<file path="src/rtl/barrel_shift_seq_if.sv">
// Command/shifter bundle for barrel_shift_seq.
// The master side drives the command inputs and the combinational shifter
// result; the slave side (the sequencer) drives the registered shifter
// controls, captured result and status strobes.
interface barrel_shift_seq_if #(
  parameter int WIDTH = 16,
  parameter int SHW   = 4
);
  logic             start;
  logic [WIDTH-1:0] din;
  logic             dir;
  logic             rot;
  logic [SHW-1:0]   last;
  logic [SHW-1:0]   stride;
  logic             loop;
  logic             abort;
  logic             tick;
  logic [WIDTH-1:0] sh_din;
  logic [SHW-1:0]   sh_shamt;
  logic             sh_dir;
  logic             sh_rot;
  logic [WIDTH-1:0] sh_dout;
  logic [WIDTH-1:0] result;
  logic             result_vld;
  logic             busy;
  logic             done;

  modport master (
    output start, din, dir, rot, last, stride, loop, abort, tick, sh_dout,
    input  sh_din, sh_shamt, sh_dir, sh_rot, result, result_vld, busy, done
  );

  modport slave (
    input  start, din, dir, rot, last, stride, loop, abort, tick, sh_dout,
    output sh_din, sh_shamt, sh_dir, sh_rot, result, result_vld, busy, done
  );
endinterface

</file>
<file path="src/rtl/barrel_shift_seq.sv">
// barrel_shift_seq: sweeps the shift amount of an external combinational
// 16-bit barrel shifter from 0 up to a programmed limit, capturing the
// shifter output on every prescaler tick.
// Optional feature: define BSEQ_LOOP_EN to allow a latched loop request to
// wrap the sweep back to shift amount 0 instead of finishing.
module barrel_shift_seq #(
  parameter int WIDTH = 16,
  parameter int SHW   = 4
) (
  input logic               clk,
  input logic               rst_n,
  barrel_shift_seq_if.slave bus
);

  typedef enum logic [1:0] {IDLE, LOAD, STEP, DONE} state_t;

  state_t         state;
  state_t         state_nx;
  logic [SHW-1:0] last_r;
  logic [SHW-1:0] stride_r;
  logic [SHW-1:0] step;
  logic [SHW:0]   next_ext;
  logic           at_end;
  logic           capture;
  logic           accept;
  logic           wrap_en;

  // Stride of zero behaves as one so the sweep always advances.
  assign step     = (stride_r == '0) ? {{(SHW-1){1'b0}}, 1'b1} : stride_r;
  // One extra bit so a step past the top of the range cannot wrap around.
  assign next_ext = {1'b0, bus.sh_shamt} + {1'b0, step};
  assign at_end   = (bus.sh_shamt == last_r) || (next_ext > {1'b0, last_r});
  assign capture  = (state == STEP) && bus.tick && !bus.abort;
  assign accept   = (state == IDLE) && bus.start && !bus.abort;

`ifdef BSEQ_LOOP_EN
  logic loop_r;

  assign wrap_en = loop_r;

  // Loop request is sampled together with the rest of the command.
  always_ff @(posedge clk or negedge rst_n) begin
    if (!rst_n) begin
      loop_r <= 1'b0;
    end else if (accept) begin
      loop_r <= bus.loop;
    end
  end
`else
  logic unused_loop;

  assign unused_loop = bus.loop;
  assign wrap_en     = 1'b0;
`endif

  // State register.
  always_ff @(posedge clk or negedge rst_n) begin
    if (!rst_n) begin
      state <= IDLE;
    end else begin
      state <= state_nx;
    end
  end

  // Next-state decode plus busy/done, both pure functions of the state.
  always_comb begin
    state_nx = state;
    bus.busy = 1'b1;
    bus.done = 1'b0;
    case (state)
      IDLE: begin
        bus.busy = 1'b0;
        if (accept) state_nx = LOAD;
      end
      LOAD: state_nx = bus.abort ? IDLE : STEP;
      STEP: begin
        if (bus.abort) begin
          state_nx = IDLE;
        end else if (bus.tick && at_end && !wrap_en) begin
          state_nx = DONE;
        end
      end
      DONE: begin
        bus.done = 1'b1;
        state_nx = IDLE;
      end
      default: state_nx = IDLE;
    endcase
  end

  // Command latch, shift-amount stepping and result capture; abort freezes all of it.
  always_ff @(posedge clk or negedge rst_n) begin
    if (!rst_n) begin
      bus.sh_din     <= {WIDTH{1'b0}};
      bus.sh_shamt   <= '0;
      bus.sh_dir     <= 1'b0;
      bus.sh_rot     <= 1'b0;
      bus.result     <= {WIDTH{1'b0}};
      bus.result_vld <= 1'b0;
      last_r         <= '0;
      stride_r       <= '0;
    end else begin
      bus.result_vld <= 1'b0;
      if (accept) begin
        bus.sh_din <= bus.din;
        bus.sh_dir <= bus.dir;
        bus.sh_rot <= bus.rot;
        last_r     <= bus.last;
        stride_r   <= bus.stride;
      end
      if (state == LOAD && !bus.abort) begin
        bus.sh_shamt <= '0;
      end
      if (capture) begin
        bus.result     <= bus.sh_dout;
        bus.result_vld <= 1'b1;
        if (!at_end) begin
          bus.sh_shamt <= next_ext[SHW-1:0];
        end else if (wrap_en) begin
          bus.sh_shamt <= '0;
        end
      end
    end
  end

endmodule

</file>
<file path="src/flat_wrapper.sv">
// flat-port wrapper written by rule: the top's interface ports become plain ports
module barrel_shift_seq_flat 
#(
  parameter int WIDTH = 16,
  parameter int SHW   = 4
)
  (clk, rst_n, bus_start, bus_din, bus_dir, bus_rot, bus_last, bus_stride, bus_loop, bus_abort, bus_tick, bus_sh_dout, bus_sh_din, bus_sh_shamt, bus_sh_dir, bus_sh_rot, bus_result, bus_result_vld, bus_busy, bus_done);
  barrel_shift_seq_if #(.WIDTH(WIDTH), .SHW(SHW)) bus_i ();
  input logic clk;
  input logic rst_n;
  input wire logic [$bits(bus_i.start)-1:0] bus_start;
  input wire logic [$bits(bus_i.din)-1:0] bus_din;
  input wire logic [$bits(bus_i.dir)-1:0] bus_dir;
  input wire logic [$bits(bus_i.rot)-1:0] bus_rot;
  input wire logic [$bits(bus_i.last)-1:0] bus_last;
  input wire logic [$bits(bus_i.stride)-1:0] bus_stride;
  input wire logic [$bits(bus_i.loop)-1:0] bus_loop;
  input wire logic [$bits(bus_i.abort)-1:0] bus_abort;
  input wire logic [$bits(bus_i.tick)-1:0] bus_tick;
  input wire logic [$bits(bus_i.sh_dout)-1:0] bus_sh_dout;
  output wire logic [$bits(bus_i.sh_din)-1:0] bus_sh_din;
  output wire logic [$bits(bus_i.sh_shamt)-1:0] bus_sh_shamt;
  output wire logic [$bits(bus_i.sh_dir)-1:0] bus_sh_dir;
  output wire logic [$bits(bus_i.sh_rot)-1:0] bus_sh_rot;
  output wire logic [$bits(bus_i.result)-1:0] bus_result;
  output wire logic [$bits(bus_i.result_vld)-1:0] bus_result_vld;
  output wire logic [$bits(bus_i.busy)-1:0] bus_busy;
  output wire logic [$bits(bus_i.done)-1:0] bus_done;
  assign bus_i.start = bus_start;
  assign bus_i.din = bus_din;
  assign bus_i.dir = bus_dir;
  assign bus_i.rot = bus_rot;
  assign bus_i.last = bus_last;
  assign bus_i.stride = bus_stride;
  assign bus_i.loop = bus_loop;
  assign bus_i.abort = bus_abort;
  assign bus_i.tick = bus_tick;
  assign bus_i.sh_dout = bus_sh_dout;
  assign bus_sh_din = bus_i.sh_din;
  assign bus_sh_shamt = bus_i.sh_shamt;
  assign bus_sh_dir = bus_i.sh_dir;
  assign bus_sh_rot = bus_i.sh_rot;
  assign bus_result = bus_i.result;
  assign bus_result_vld = bus_i.result_vld;
  assign bus_busy = bus_i.busy;
  assign bus_done = bus_i.done;
  barrel_shift_seq #(.WIDTH(WIDTH), .SHW(SHW)) u_core (.clk(clk), .rst_n(rst_n), .bus(bus_i));
endmodule
</file>
<file path="config.mk">
export PLATFORM = asap7
export DESIGN_NAME = barrel_shift_seq_flat
export DESIGN_NICKNAME = d
export VERILOG_FILES = /design/src/rtl/barrel_shift_seq_if.sv /design/src/rtl/barrel_shift_seq.sv /design/src/flat_wrapper.sv
export SDC_FILE = /design/constraint.sdc
export NUM_CORES = 1
export LEC_CHECK = 0
export ABC_AREA = 1
export ABC_CLOCK_PERIOD_IN_PS = 587
export BUFFER_PORTS_ARGS = -buffer_cell BUFx2_ASAP7_75t_R
export CAP_MARGIN = 10
export CORE_MARGIN = 1.5
export CORE_UTILIZATION = 30
export CORNER = BC
export DETAILED_ROUTE_END_ITERATION = 6
export PLACE_DENSITY_LB_ADDON = 0.3
export RECOVER_POWER = 100
export SYNTH_ARGS = -nofsm -noshare
export SYNTH_HDL_FRONTEND = slang
export SYNTH_SLANG_ARGS = --single-unit
</file>
<file path="constraint.sdc">
# times in ps, capacitances in fF
create_clock -name clk -period 587 [get_ports clk]
set_input_delay 117.4 -clock clk [delete_from_list [all_inputs] [get_ports clk]]
set_output_delay 117.4 -clock clk [all_outputs]
set_load 1 [all_outputs]
</file>
==> results of run 1 <==
routing by layer:
| metal | vias up | track usage (%) | part of all wire (%) |
|---|---|---|---|
| M1 | 1023 | - | - |
| M2 | 1399 | 10.5 | 37 |
| M3 | 140 | 8.46 | 44 |
| M4 | 68 | 2.13 | 8.9 |
| M5 | 2 | 2.96 | 9.8 |
| M6 | 0 | 0 | 0 |
| M7 | - | 0 | 0 |
power breakdown:
part           leakage [nW]  internal, W  switching, W   total, W
clock                 0.647    0.0000302     0.0000417  0.0000719
sequential             5.74     0.000214     0.0000597   0.000274
combinational          16.4     0.000205      0.000203   0.000409
Yosys cell counts:
cell type | count | share of area, %
NAND2x2_ASAP7_75t_R | 2 | 0.78
BUFx6f_ASAP7_75t_R | 1 | 0.39
XOR2x2_ASAP7_75t_R | 2 | 0.85
INVx2_ASAP7_75t_R | 2 | 0.31
OAI21x1_ASAP7_75t_R | 10 | 3.1
OR2x2_ASAP7_75t_R | 2 | 0.47
NOR2x2_ASAP7_75t_R | 1 | 0.39
XOR2x1_ASAP7_75t_R | 2 | 0.93
FAx1_ASAP7_75t_R | 1 | 0.54
AOI21x1_ASAP7_75t_R | 6 | 1.9
AND3x1_ASAP7_75t_R | 18 | 4.2
DFFASRHQNx1_ASAP7_75t_R | 49 | 49
AND2x4_ASAP7_75t_R | 1 | 0.39
OA22x2_ASAP7_75t_R | 1 | 0.39
BUFx2_ASAP7_75t_R | 13 | 2.5
OA21x2_ASAP7_75t_R | 26 | 7.1
XNOR2x2_ASAP7_75t_R | 5 | 2.1
NAND2x1_ASAP7_75t_R | 42 | 9.8
TIEHIx1_ASAP7_75t_R | 1 | 0.12
NAND3x1_ASAP7_75t_R | 3 | 1.3
AND2x2_ASAP7_75t_R | 2 | 0.47
INVx1_ASAP7_75t_R | 48 | 5.6
AO21x1_ASAP7_75t_R | 19 | 4.4
BUFx4f_ASAP7_75t_R | 1 | 0.31
NOR2x1_ASAP7_75t_R | 10 | 2.3
area by class of cell:
class                   instances  area (um^2)
well taps                      82         2.39
multi-input cells             153         15.5
inverters                      50         2.22
tie cells                      49         2.14
fillers                       651         75.6
repair buffers                 88         6.42
flip-flops and latches         49         18.6
clock buffers                   6        0.685
clock inverters                 2        0.160
tightest hold or removal path: cells and delay by family (launching register included):
kind	cells	cell delay, ps
flops	1	40
compound gates	1	15
buf+inv	1	7
stage by stage:
stage	util (%)	area, um^2	hold slack (ps)	total power (W)	cells
detailed placement	38.2	47.3	47.7	0.000690	471
global route	38.9	48.1	49.4	0.000790	479
floorplan	-	39.7	46.9	0.000605	316
global placement	38.2	47.3	47.8	0.000688	471
finish	38.9	48.1	47.8	0.000754	479
CTS	38.9	48.1	48.2	0.000762	479
registers in the layout, summed over array words and instances, names as in the netlist:
register / cells
u_core.bus.result: 16
u_core.bus.sh_dir: 1
u_core.stride_r: 4
u_core.bus.sh_rot: 1
u_core.bus.result_vld: 1
u_core.last_r: 4
u_core.state: 2
u_core.bus.sh_shamt: 4
u_core.bus.sh_din: 16
worst max-delay path by stage:
stage | from | endpoint | slack (ps) | cells after the start
after detailed placement | bus_abort | u_core.bus.sh_shamt[3]$_DFF_PN0_ | 244 | 8
after CTS | bus_abort | u_core.bus.sh_shamt[3]$_DFF_PN0_ | 290 | 8
after floorplan | bus_abort | u_core.bus.sh_shamt[0]$_DFF_PN0_ | 333 | 8
final | bus_abort | u_core.bus.sh_shamt[2]$_DFF_PN0_ | 289 | 8
after global routing | bus_abort | u_core.bus.sh_shamt[3]$_DFF_PN0_ | 278 | 8
after global placement | bus_abort | u_core.bus.sh_shamt[0]$_DFF_PN0_ | 245 | 8
cells by family (layout without fill, tap and decap cells):
logic type                 after synthesis  after routing  share of synthesized area [%]
AOI/OAI and AO/OA                       62             62                           16.8
xor gates and xnor gates                 9              9                           3.92
adders and majority gates                1              1                          0.543
buffers and inverters                   65            146                           9.12
DFF                                     49             49                           49.4
other                                    1             49                          0.116
and+or+nand+nor                         81             81                           20.1
==> results list, run 1 <==
- For this design the ratio of total power to cell area is 15700 mW/mm^2.
- Core Area: 124 um^2
- Setup bufs post-CTS: 0
- Before CTS, the worst setup slack after placement is around 240 ps.
- The first global-routing pass estimated between 1000 and 1500 um of wire.
- Insertion delay of the later-clocked pin in the worst-skew pair: ~44 ps
- Floorplan die area: around 200 um^2
* Combined global-route utilization of all metal layers: around 4.8%
- Dividing the synthesized area by the synthesized cell count gives ~0.14 um^2.
- The detailed router put a total of 280 um of wire on M2.
- Result of the run: completed
* Cell Chain, Critical Path: BUFx2 > INVx1 > AND3x1 > AND2x2 > INVx1 > NOR2x2 > NAND2x1 > NAND2x1
- The worst register-to-register path has a setup slack of 318 ps.
* Buffering stage count on the worst path with inverters included: 3
* Type of the most critical hold path: register to register
- Number of nets in the final layout: between 400 and 500
- The area growth from synthesis to layout is 28.0%.
* Required @ worst endpoint: 627 ps
- Hold worst-path end: u_core.bus.result[0]$_DFFE_PN0P_
* Vias in the first global route: 2562
- The worst hold path begins at u_core.bus.result[0]$_DFFE_PN0P_.
* Number of port buffers: 87
- Static leakage power: 22.8 nW
- In the routed design, unresolved DRC markers number 0.
- The count of endpoints failing hold in the final timing report came to 0.
* Routed vias: around 2600
- The final-report max-slew violation count is 0.
* CTS Root Buffer Type: BUFx4_ASAP7_75t_R
* Worst hold path cell count: 2
- Clock tree synthesis found a total of 49 sinks.
* Setup Skew: about 2.8 ps
- TritonCTS built the clock tree.
- The detail route stage leaves a number of antenna-violating nets equal to 0.
- Grouping stages by cell kind, the critical path spends the most delay in simple AND/OR/NAND/NOR gates.
* Terminus of the critical flop-to-flop path: u_core.bus.sh_shamt[2]$_DFF_PN0_
* Slew headroom: 38.8%
* Die span in x: 14.2 um
* Yosys warning total: 1
* Max Buffers Root-to-Sink: 2
- Most frequent standard cell in the layout excluding fill and tap cells: BUFx2_ASAP7_75t_R
* Final weighted congestion in routability-driven placement: 0.543
- Standard cell with the maximum stage delay on the critical path: INVx1_ASAP7_75t_R
- Number of standard-cell rows in the floorplan: 41
- Vias per Instance: 5.49
- Cell area after synthesis: 37.6 um^2
- Detailed placement ended at an HPWL of 576 um.
- DR WL M3: 340 um
- For the worst flop-to-flop path, the logic depth is 11.
- Final setup violation count: 0
- STA classifies the critical path endpoint as a register.
- Clock-pin transition on the worst setup and hold timing paths: 21 ps
- Setup repair after global routing left no endpoint under its margin.
* First-iteration detailed-routing DRC count: 40
* Time the worst path needs with I/O delays and setup: 298 ps
* Number of instances in the synthesized netlist: 268
- Delay of the slowest cell on the worst path: just under 60 ps
- Number of buffers inserted for hold repair after clock tree synthesis: 0
- Register bit total from synthesis: 49
* Fraction of the yosys area taken by sequential cells: 49.4%
* Total grt overflow: 0
* Quantity of gates resized following cts: 0
- STA classifies the critical path startpoint as a primary input.
* Share of cells above drive strength 1: 35.3%
* Pin count of the biggest net entering global routing: 53
* Routed wire length: around 770 um
- The first TritonRoute pass finished after 2 iterations.
* Top fanout value on the critical path: 21
- 0 antenna diodes ended up in the layout.
- In this run the critical register-to-register path is launched from u_core.stride_r[2]$_DFFE_PN0P_.
- Sum of M4 wire segment lengths after detailed routing: just under 70 um
- Across the VDD grid, the largest voltage drop is 0.00392 V.
- Setup slack on the critical path of the routed design comes to 289 ps.
* Ports placed on the boundary: 89
- Max Freq: around 3.4 GHz
- From bottom edge to top edge, the die measures 14.2 um.
- At the pin with the least slew margin, the transition time is slightly below 200 ps.
- The top cell types in the final layout, fill and taps aside, are BUFx2_ASAP7_75t_R (88), DFFASRHQNx1_ASAP7_75t_R (49), TIEHIx1_ASAP7_75t_R (49).
- Crit path kind: primary input to register
- At the worst endpoint, the arrival time is about 340 ps.
- Effective utilization at floorplan: 30.4%
- Final Cycle Share: 50.7%
* Drt wl/cell: between 1.5 and 2 um
- In this run the number of H-tree levels came out at 2.
- Accumulated negative setup slack: 0 ps
- In this run, CTS created clock tree buffers numbering 5.
- The synthesized netlist contains 25 unique library cells.
* Reported max-cap violation count: 0
(Power assumes the default switching activity.)
==> inputs of run 2 (changes only) <==
ABC_CLOCK_PERIOD_IN_PS = 293   (was 587)
clock period = 293 ps   (was 587 ps; I/O delays follow)
==> results list, run 2 (synthesis gave the netlist of run 1 again) <==
- Setup violations remaining at the end of the flow were counted as 0.
* Core Area: 124 um^2
* Worst slew pin tran: 177 ps
- Among all stages on the critical path, the largest delay is contributed by DFFASRHQNx1_ASAP7_75t_R.
* Number of buffers added by the clock tree synthesis step: 5
* Finished Cell Area: ~49 um^2
- TritonCTS built the clock tree.
- On the worst path, the slowest cell contributes a delay of 49 ps.
* Most frequent cell on the critical path: NAND2x1_ASAP7_75t_R
- Max Buffers Root-to-Sink: 2
- Worst VDD drop: 0.00800 V
- Sequential cells burn 34.7% of the power.
- Switching share of power: 39.1%
- Required @ worst endpoint: 323 ps
* DIE HEIGHT: 14.2 um
- Entering global routing, the biggest net connects 53 pins.
- In this run, post-CTS hold repair placed 0 buffers.
- Count of fill cells added during filler insertion: 689
- The critical path goes through NAND3x1 > AOI21x1 > FAx1 > XNOR2x2 > NAND3x1 > OAI21x1 > AOI21x1 > NAND2x1 > NOR2x2 > NAND2x1 > NAND2x1.
* Ratio of total power to cell area: ~32000 mW/mm^2
- Ports placed on the boundary: 89
- Clock-pin transition on the worst setup and hold timing paths: between 20 and 25 ps
- The count of endpoints failing hold in the final timing report was 0.
- Drt wl/cell: around 1.6 um
- Routed vias: 2605
* Area post-placement: 47.8 um^2
- Final ANT Viol Nets: 0
- Combinational share of power: 54.0%
- The routed design has 766 um of wire.
* Static leakage power: 23.3 nW
- The final critical path takes up 86.6% of the cycle.
* RSZ-0062 raised after global routing: false
- Static timing analysis puts the maximum clock frequency at 3.94 GHz.
- Top fanout value on the critical path: 5
- Slew headroom: 44.6%
* Floorplan die area: 201 um^2
* Drt drc: 0
- The initial utilization of the core area, before any placement, comes to a little under a third.
- Time the worst path needs with I/O delays and setup: 254 ps
* CP Launch Type: register
- Result of the run: completed
- The final-report max-slew violation count was 0.
- The tool flagged a number of max-cap violations equal to 0.
- Number of nets in the final layout: 450
- Summed over all nets, the switching power comes to around 0.00060 W.
- Using the TritonRoute via totals, the vias-per-cell ratio works out to 5.38.
- Global-route wire length before repair: 1210 um
- Setup Skew: around 2.5 ps
* Depth of the CTS H-tree: 2
* Antenna diode count: 0
- Share of cells above drive strength 1: roughly 36%
- STA classifies the critical path endpoint as a register.
- Setup bufs post-CTS: 0
- Number of standard-cell rows in the floorplan: 41
- The later pin in the worst-skew pair is clocked with a latency of 43 ps.
* Accumulated negative setup slack: 0 ps
- Clock sinks: 49
* Vias in the first global route: 2582
- For this run, the detailed router's first-pass iteration total came to 3.
- After legalization and detailed placement, the total HPWL measured between 500 and 600 um.
- The worst hold path belongs to the class primary input to register.
- The largest registers in the layout are u_core.bus.result: 16 flops, u_core.bus.sh_din: 16 flops.
- Measured along the x axis, the die boundary spans 14.2 um.
- Global routing used 4.76% of the available tracks.
* Number of port buffers: 87
- Quantity of gates resized following cts: 0
- WP data arrival: 284 ps
- First-iteration detailed-routing DRC count: 83
* Most frequent standard cell in the layout excluding fill and tap cells: BUFx2_ASAP7_75t_R
* Final weighted congestion in routability-driven placement: 0.538
* Synth-to-Final Area Change: 29.6%
- Commonest non-fill, non-tap cells in the layout: BUFx2_ASAP7_75t_R (90), DFFASRHQNx1_ASAP7_75t_R (49), TIEHIx1_ASAP7_75t_R (49)
* Fraction of power consumed by the clock network: between 10% and 20%
- The root buffer cell chosen for the clock tree is BUFx4_ASAP7_75t_R.
* Crit path kind: register to register
- Internal cell power: 0.000941 W
- Total grt overflow: 0
-- run 2: through the flow --
stage / worst slack, ps / power (W) / utilization (%) / cells / hold WS (ps)
6_report: 39.1 / 0.00154 / 39.4 / 484 / 26.8
5_1_grt: 32.2 / 0.00161 / 39.4 / 484 / 24.5
4_1_cts: 46.2 / 0.00157 / 39.5 / 484 / 25.4
3_5_place_dp: 49.5 / 0.00140 / 38.6 / 476 / 47.8
3_3_place_gp: 51.7 / 0.00139 / 38.6 / 476 / 47.6
2_1_floorplan: 46.3 / 0.00121 / - / 316 / 41.7
-- run 2: final cells by class --
type / count / area (um^2) / area share (%)
tie cells: 49 / 2.14 / 4.40
well taps: 82 / 2.39 / 4.91
flip-flops and latches: 49 / 18.6 / 38.1
repair buffers: 93 / 6.82 / 14.0
multi-input cells: 153 / 15.5 / 31.8
clock buffers: 8 / 1.09 / 2.24
inverters: 50 / 2.22 / 4.55
-- run 2: worst paths after layout --
path	startpoint	end	slack, ps	cells after the start
hold reg to reg	u_core.bus.result[9]$_DFFE_PN0P_	u_core.bus.result[9]$_DFFE_PN0P_	48	2
hold / removal	bus_din[15]	u_core.bus.sh_din[15]$_DFFE_PN0P_	27	2
max in group asynchronous	rst_n	u_core.bus.sh_din[7]$_DFFE_PN0P_	216	1
min in group asynchronous	rst_n	u_core.bus.result[15]$_DFFE_PN0P_	44	1
setup / recovery	u_core.stride_r[2]$_DFFE_PN0P_	u_core.bus.sh_shamt[3]$_DFF_PN0_	39	11
setup reg to reg	u_core.stride_r[2]$_DFFE_PN0P_	u_core.bus.sh_shamt[3]$_DFF_PN0_	39	11
-- run 2: power groups by stage --
stage          clock network (W)  registers, W  logic [W]
2_1_floorplan                  0      0.000522   0.000690
3_3_place_gp                   0      0.000545   0.000846
3_5_place_dp                   0      0.000546   0.000851
4_1_cts                 0.000179      0.000538   0.000854
5_1_grt                 0.000185      0.000545   0.000880
6_report                0.000173      0.000537   0.000835
-- run 2: worst max-delay path: cells and delay by family (launching register included) --
| family | cells | cell delay [ps] |
|---|---|---|
| XOR/XNOR | 1 | 36 |
| AND/OR/NAND/NOR | 6 | 89 |
| flip-flops | 1 | 49 |
| adder cells (fa/ha/maj) | 1 | 23 |
| AO/OA/AOI/OAI | 3 | 42 |
-- run 2: routing by layer --
layer  vias to the layer above  routed length, um  GRT usage (%)
M1                        1033                  -              -
M2                        1381                277           9.46
M3                         129                350           9.04
M4                          62                 66           2.27
M5                           0                 72           2.79
M6                           0                  0              0
M7                           -                  0              0
==> inputs of run 3 (changes only) <==
CELL_PAD_IN_SITES_DETAIL_PLACEMENT = 1   (was not set)
CELL_PAD_IN_SITES_GLOBAL_PLACEMENT = 1   (was not set)
==> results list, run 3 (synthesis gave the netlist of run 1 again) <==
- The H-tree was split into 2 levels.
- Biggest regs: u_core.bus.result: 16 flops, u_core.bus.sh_din: 16 flops
- Effective utilization at floorplan: 30.4%
* Final Cycle Share: 86.8%
- Combinational share of power: a little under three fifths
* Terminus of the critical flop-to-flop path: u_core.bus.sh_shamt[1]$_DFF_PN0_
- Worst VDD drop: 0.00707 V
- Number of standard-cell rows in the floorplan: slightly above 40
- Time the worst path needs with I/O delays and setup: between 200 and 300 ps
- Delay of the slowest cell on the worst path: 49 ps
* Total iterations of the first detailed-routing run: 2
- Max Freq: approximately 4 GHz
* Hold worst-path end: u_core.bus.sh_din[10]$_DFFE_PN0P_
- The floorplan step defined a die boundary enclosing 201 um^2.
- Measured in cells, the most critical reg-to-reg path has a length of 11.
- Switching share of power: 39.9%
- Type of the most critical hold path: primary input to register
- TritonCTS built the clock tree.
* Insertion delay of the later-clocked pin in the worst-skew pair: between 40 and 50 ps
- Clock-pin transition on the worst setup and hold timing paths: around 21 ps
* Least setup slack across all paths after layout: 38.8 ps
* Final setup violation count: 0
* WP data arrival: between 200 and 300 ps
* Startpoint of the most critical register-to-register path: u_core.stride_r[2]$_DFFE_PN0P_
- Reported max-cap violation count: 0
* Number of max-slew violations in the final report: 0
- 0 antenna diodes ended up in the layout.
* Top fanout value on the critical path: 5
- Final core area utilization: 39.2%
- Routed wire length: ~810 um
* Source of the worst hold timing path: bus_din[10]
- The critical path in this run is classified as register to register.
- Using the TritonRoute via totals, the vias-per-cell ratio works out to ~5.5.
* Setup Skew: 2.15 ps
- Final ANT Viol Nets: 0
* Clock sinks: 49
- For the final routed database, the setup TNS stands at 0 ps.
- Dividing the detail-routed wire length by the instance count gives 1.67 um.
* Synth-to-Final Area Change: 28.9%
- The floorplan step set the die width to 14.2 um.
- Detailed placement ended at an HPWL of 623 um.
- Quantity of gates resized following cts: 0
- Port buffering added 87 buffers.
* Number of buffers inserted for hold repair after clock tree synthesis: 0
* Final weighted congestion in routability-driven placement: 0.526
* Placement-stage worst setup slack: roughly 47 ps
- Final-layout worst hold slack: 26.5 ps
- Drt drc: 0
* Max Buffers Root-to-Sink: 2
- Dividing total power by cell area gives a power density of 31200 mW/mm^2.
- In this run the tightest slew margin relative to its limit is approximately 40%.
- Setup bufs post-CTS: 0
- Among all stages on the critical path, the largest delay is contributed by DFFASRHQNx1_ASAP7_75t_R.
* Number of nets in the final layout: 450
* First-iteration detailed-routing DRC count: 33
- Final-report hold violation count: 0
- 89 I/O pins were placed.
- Total grt overflow: 0
- The tree is rooted in a BUFx4_ASAP7_75t_R.
- Traced cell by cell, the critical path runs through NAND3x1 > AOI21x1 > FAx1 > XNOR2x2 > NAND3x1 > OAI21x1 > AOI21x1 > NAND2x1 > NOR2x2 > NAND2x1 > NAND2x1.
- In this run, CTS created clock tree buffers numbering 5.
* Global-route wire length before repair: 1270 um
- For this design the total switching power over the nets is 0.000604 W.
- Static leakage power: roughly 23 nW
- Counting stages on the worst path, the most repeated cell is NAND2x1_ASAP7_75t_R.
* Share of cells above drive strength 1: between 30% and 40%
* Worst slew pin tran: 192 ps
- Required @ worst endpoint: 323 ps
* Combined global-route utilization of all metal layers: 4.98%
* Pin count of the biggest net entering global routing: 53
* Internal cell power: 0.000909 W
* CP Launch Type: register
* Core Area: 124 um^2
* Vias in the first global route: 2666
* Fraction of power consumed by sequential logic: 35.4%
- The worst hold path was traced through 2 stages.
* Crit end category: register
- Commonest non-fill, non-tap cells in the layout: BUFx2_ASAP7_75t_R (91), DFFASRHQNx1_ASAP7_75t_R (49), TIEHIx1_ASAP7_75t_R (49)
- RSZ-0062 raised after global routing: false
* Result of the run: completed
* Most frequent standard cell in the layout excluding fill and tap cells: BUFx2_ASAP7_75t_R
- Register-to-Register Setup Slack: 39 ps
- The die is 14.2 um tall.
- Routed vias: 2659
- Fraction of power consumed by the clock network: about a tenth
-- run 3: changes by cell type in the layout (fill, tap and decap cells not counted), sizes merged --
cell | previous run | this run
BUF | 101 | 100
INV | 50 | 51
-- run 3: area by class of cell --
| cell class | count | area, um^2 |
|---|---|---|
| inverter | 50 | 2.22 |
| clock inverter | 1 | 0.0729 |
| tie | 49 | 2.14 |
| clock buffer | 7 | 0.758 |
| fill | 798 | 75.3 |
| tap | 82 | 2.39 |
| multi-input combinational | 153 | 15.5 |
| sequential | 49 | 18.6 |
| timing repair buffer | 93 | 6.82 |
-- run 3: routing by layer --
layer  part of all wire (%)  vias up  wire (um)  track usage [%]
M7                        0        -          0                0
M3                       48      128        385             9.97
M5                      9.3        0         75             2.85
M6                        0        0          0                0
M2                       35     1427        285             9.50
M4                      7.4       71         60             2.21
M1                        -     1033          -                -
-- run 3: worst max-delay path by stage --
stage                                   start                               end  cells past startpoint
6_report       u_core.stride_r[2]$_DFFE_PN0P_  u_core.bus.sh_shamt[1]$_DFF_PN0_                     11
5_1_grt        u_core.stride_r[2]$_DFFE_PN0P_  u_core.bus.sh_shamt[1]$_DFF_PN0_                     11
4_1_cts        u_core.stride_r[2]$_DFFE_PN0P_  u_core.bus.sh_shamt[1]$_DFF_PN0_                     11
3_5_place_dp   u_core.stride_r[3]$_DFFE_PN0P_  u_core.bus.sh_shamt[1]$_DFF_PN0_                     11
3_3_place_gp   u_core.stride_r[3]$_DFFE_PN0P_  u_core.bus.sh_shamt[0]$_DFF_PN0_                     11
2_1_floorplan  u_core.stride_r[3]$_DFFE_PN0P_  u_core.bus.sh_shamt[0]$_DFF_PN0_                     11
-- run 3: power groups by stage --
stage	registers (W)	clock network, W	logic (W)
3_5_place_dp	0.000545	0	0.000855
2_1_floorplan	0.000522	0	0.000690
6_report	0.000535	0.000144	0.000834
4_1_cts	0.000537	0.000149	0.000858
3_3_place_gp	0.000544	0	0.000848
5_1_grt	0.000545	0.000156	0.000883
-- run 3: critical path, delay by kind of cell (launching register included) --
kind / cells / cell delay, ps
adders and majority gates: 1 / 23
DFF: 1 / 49
xor gates and xnor gates: 1 / 35
and+or+nand+nor: 6 / 89
AOI/OAI and AO/OA: 3 / 42
-- run 3: stage by stage --
step,area (um^2),power (W),instances
final,48.5,0.00151,484
after CTS,48.6,0.00154,484
after detailed placement,47.8,0.00140,476
after global routing,48.5,0.00158,484
after global placement,47.8,0.00139,476
after floorplan,39.7,0.00121,316
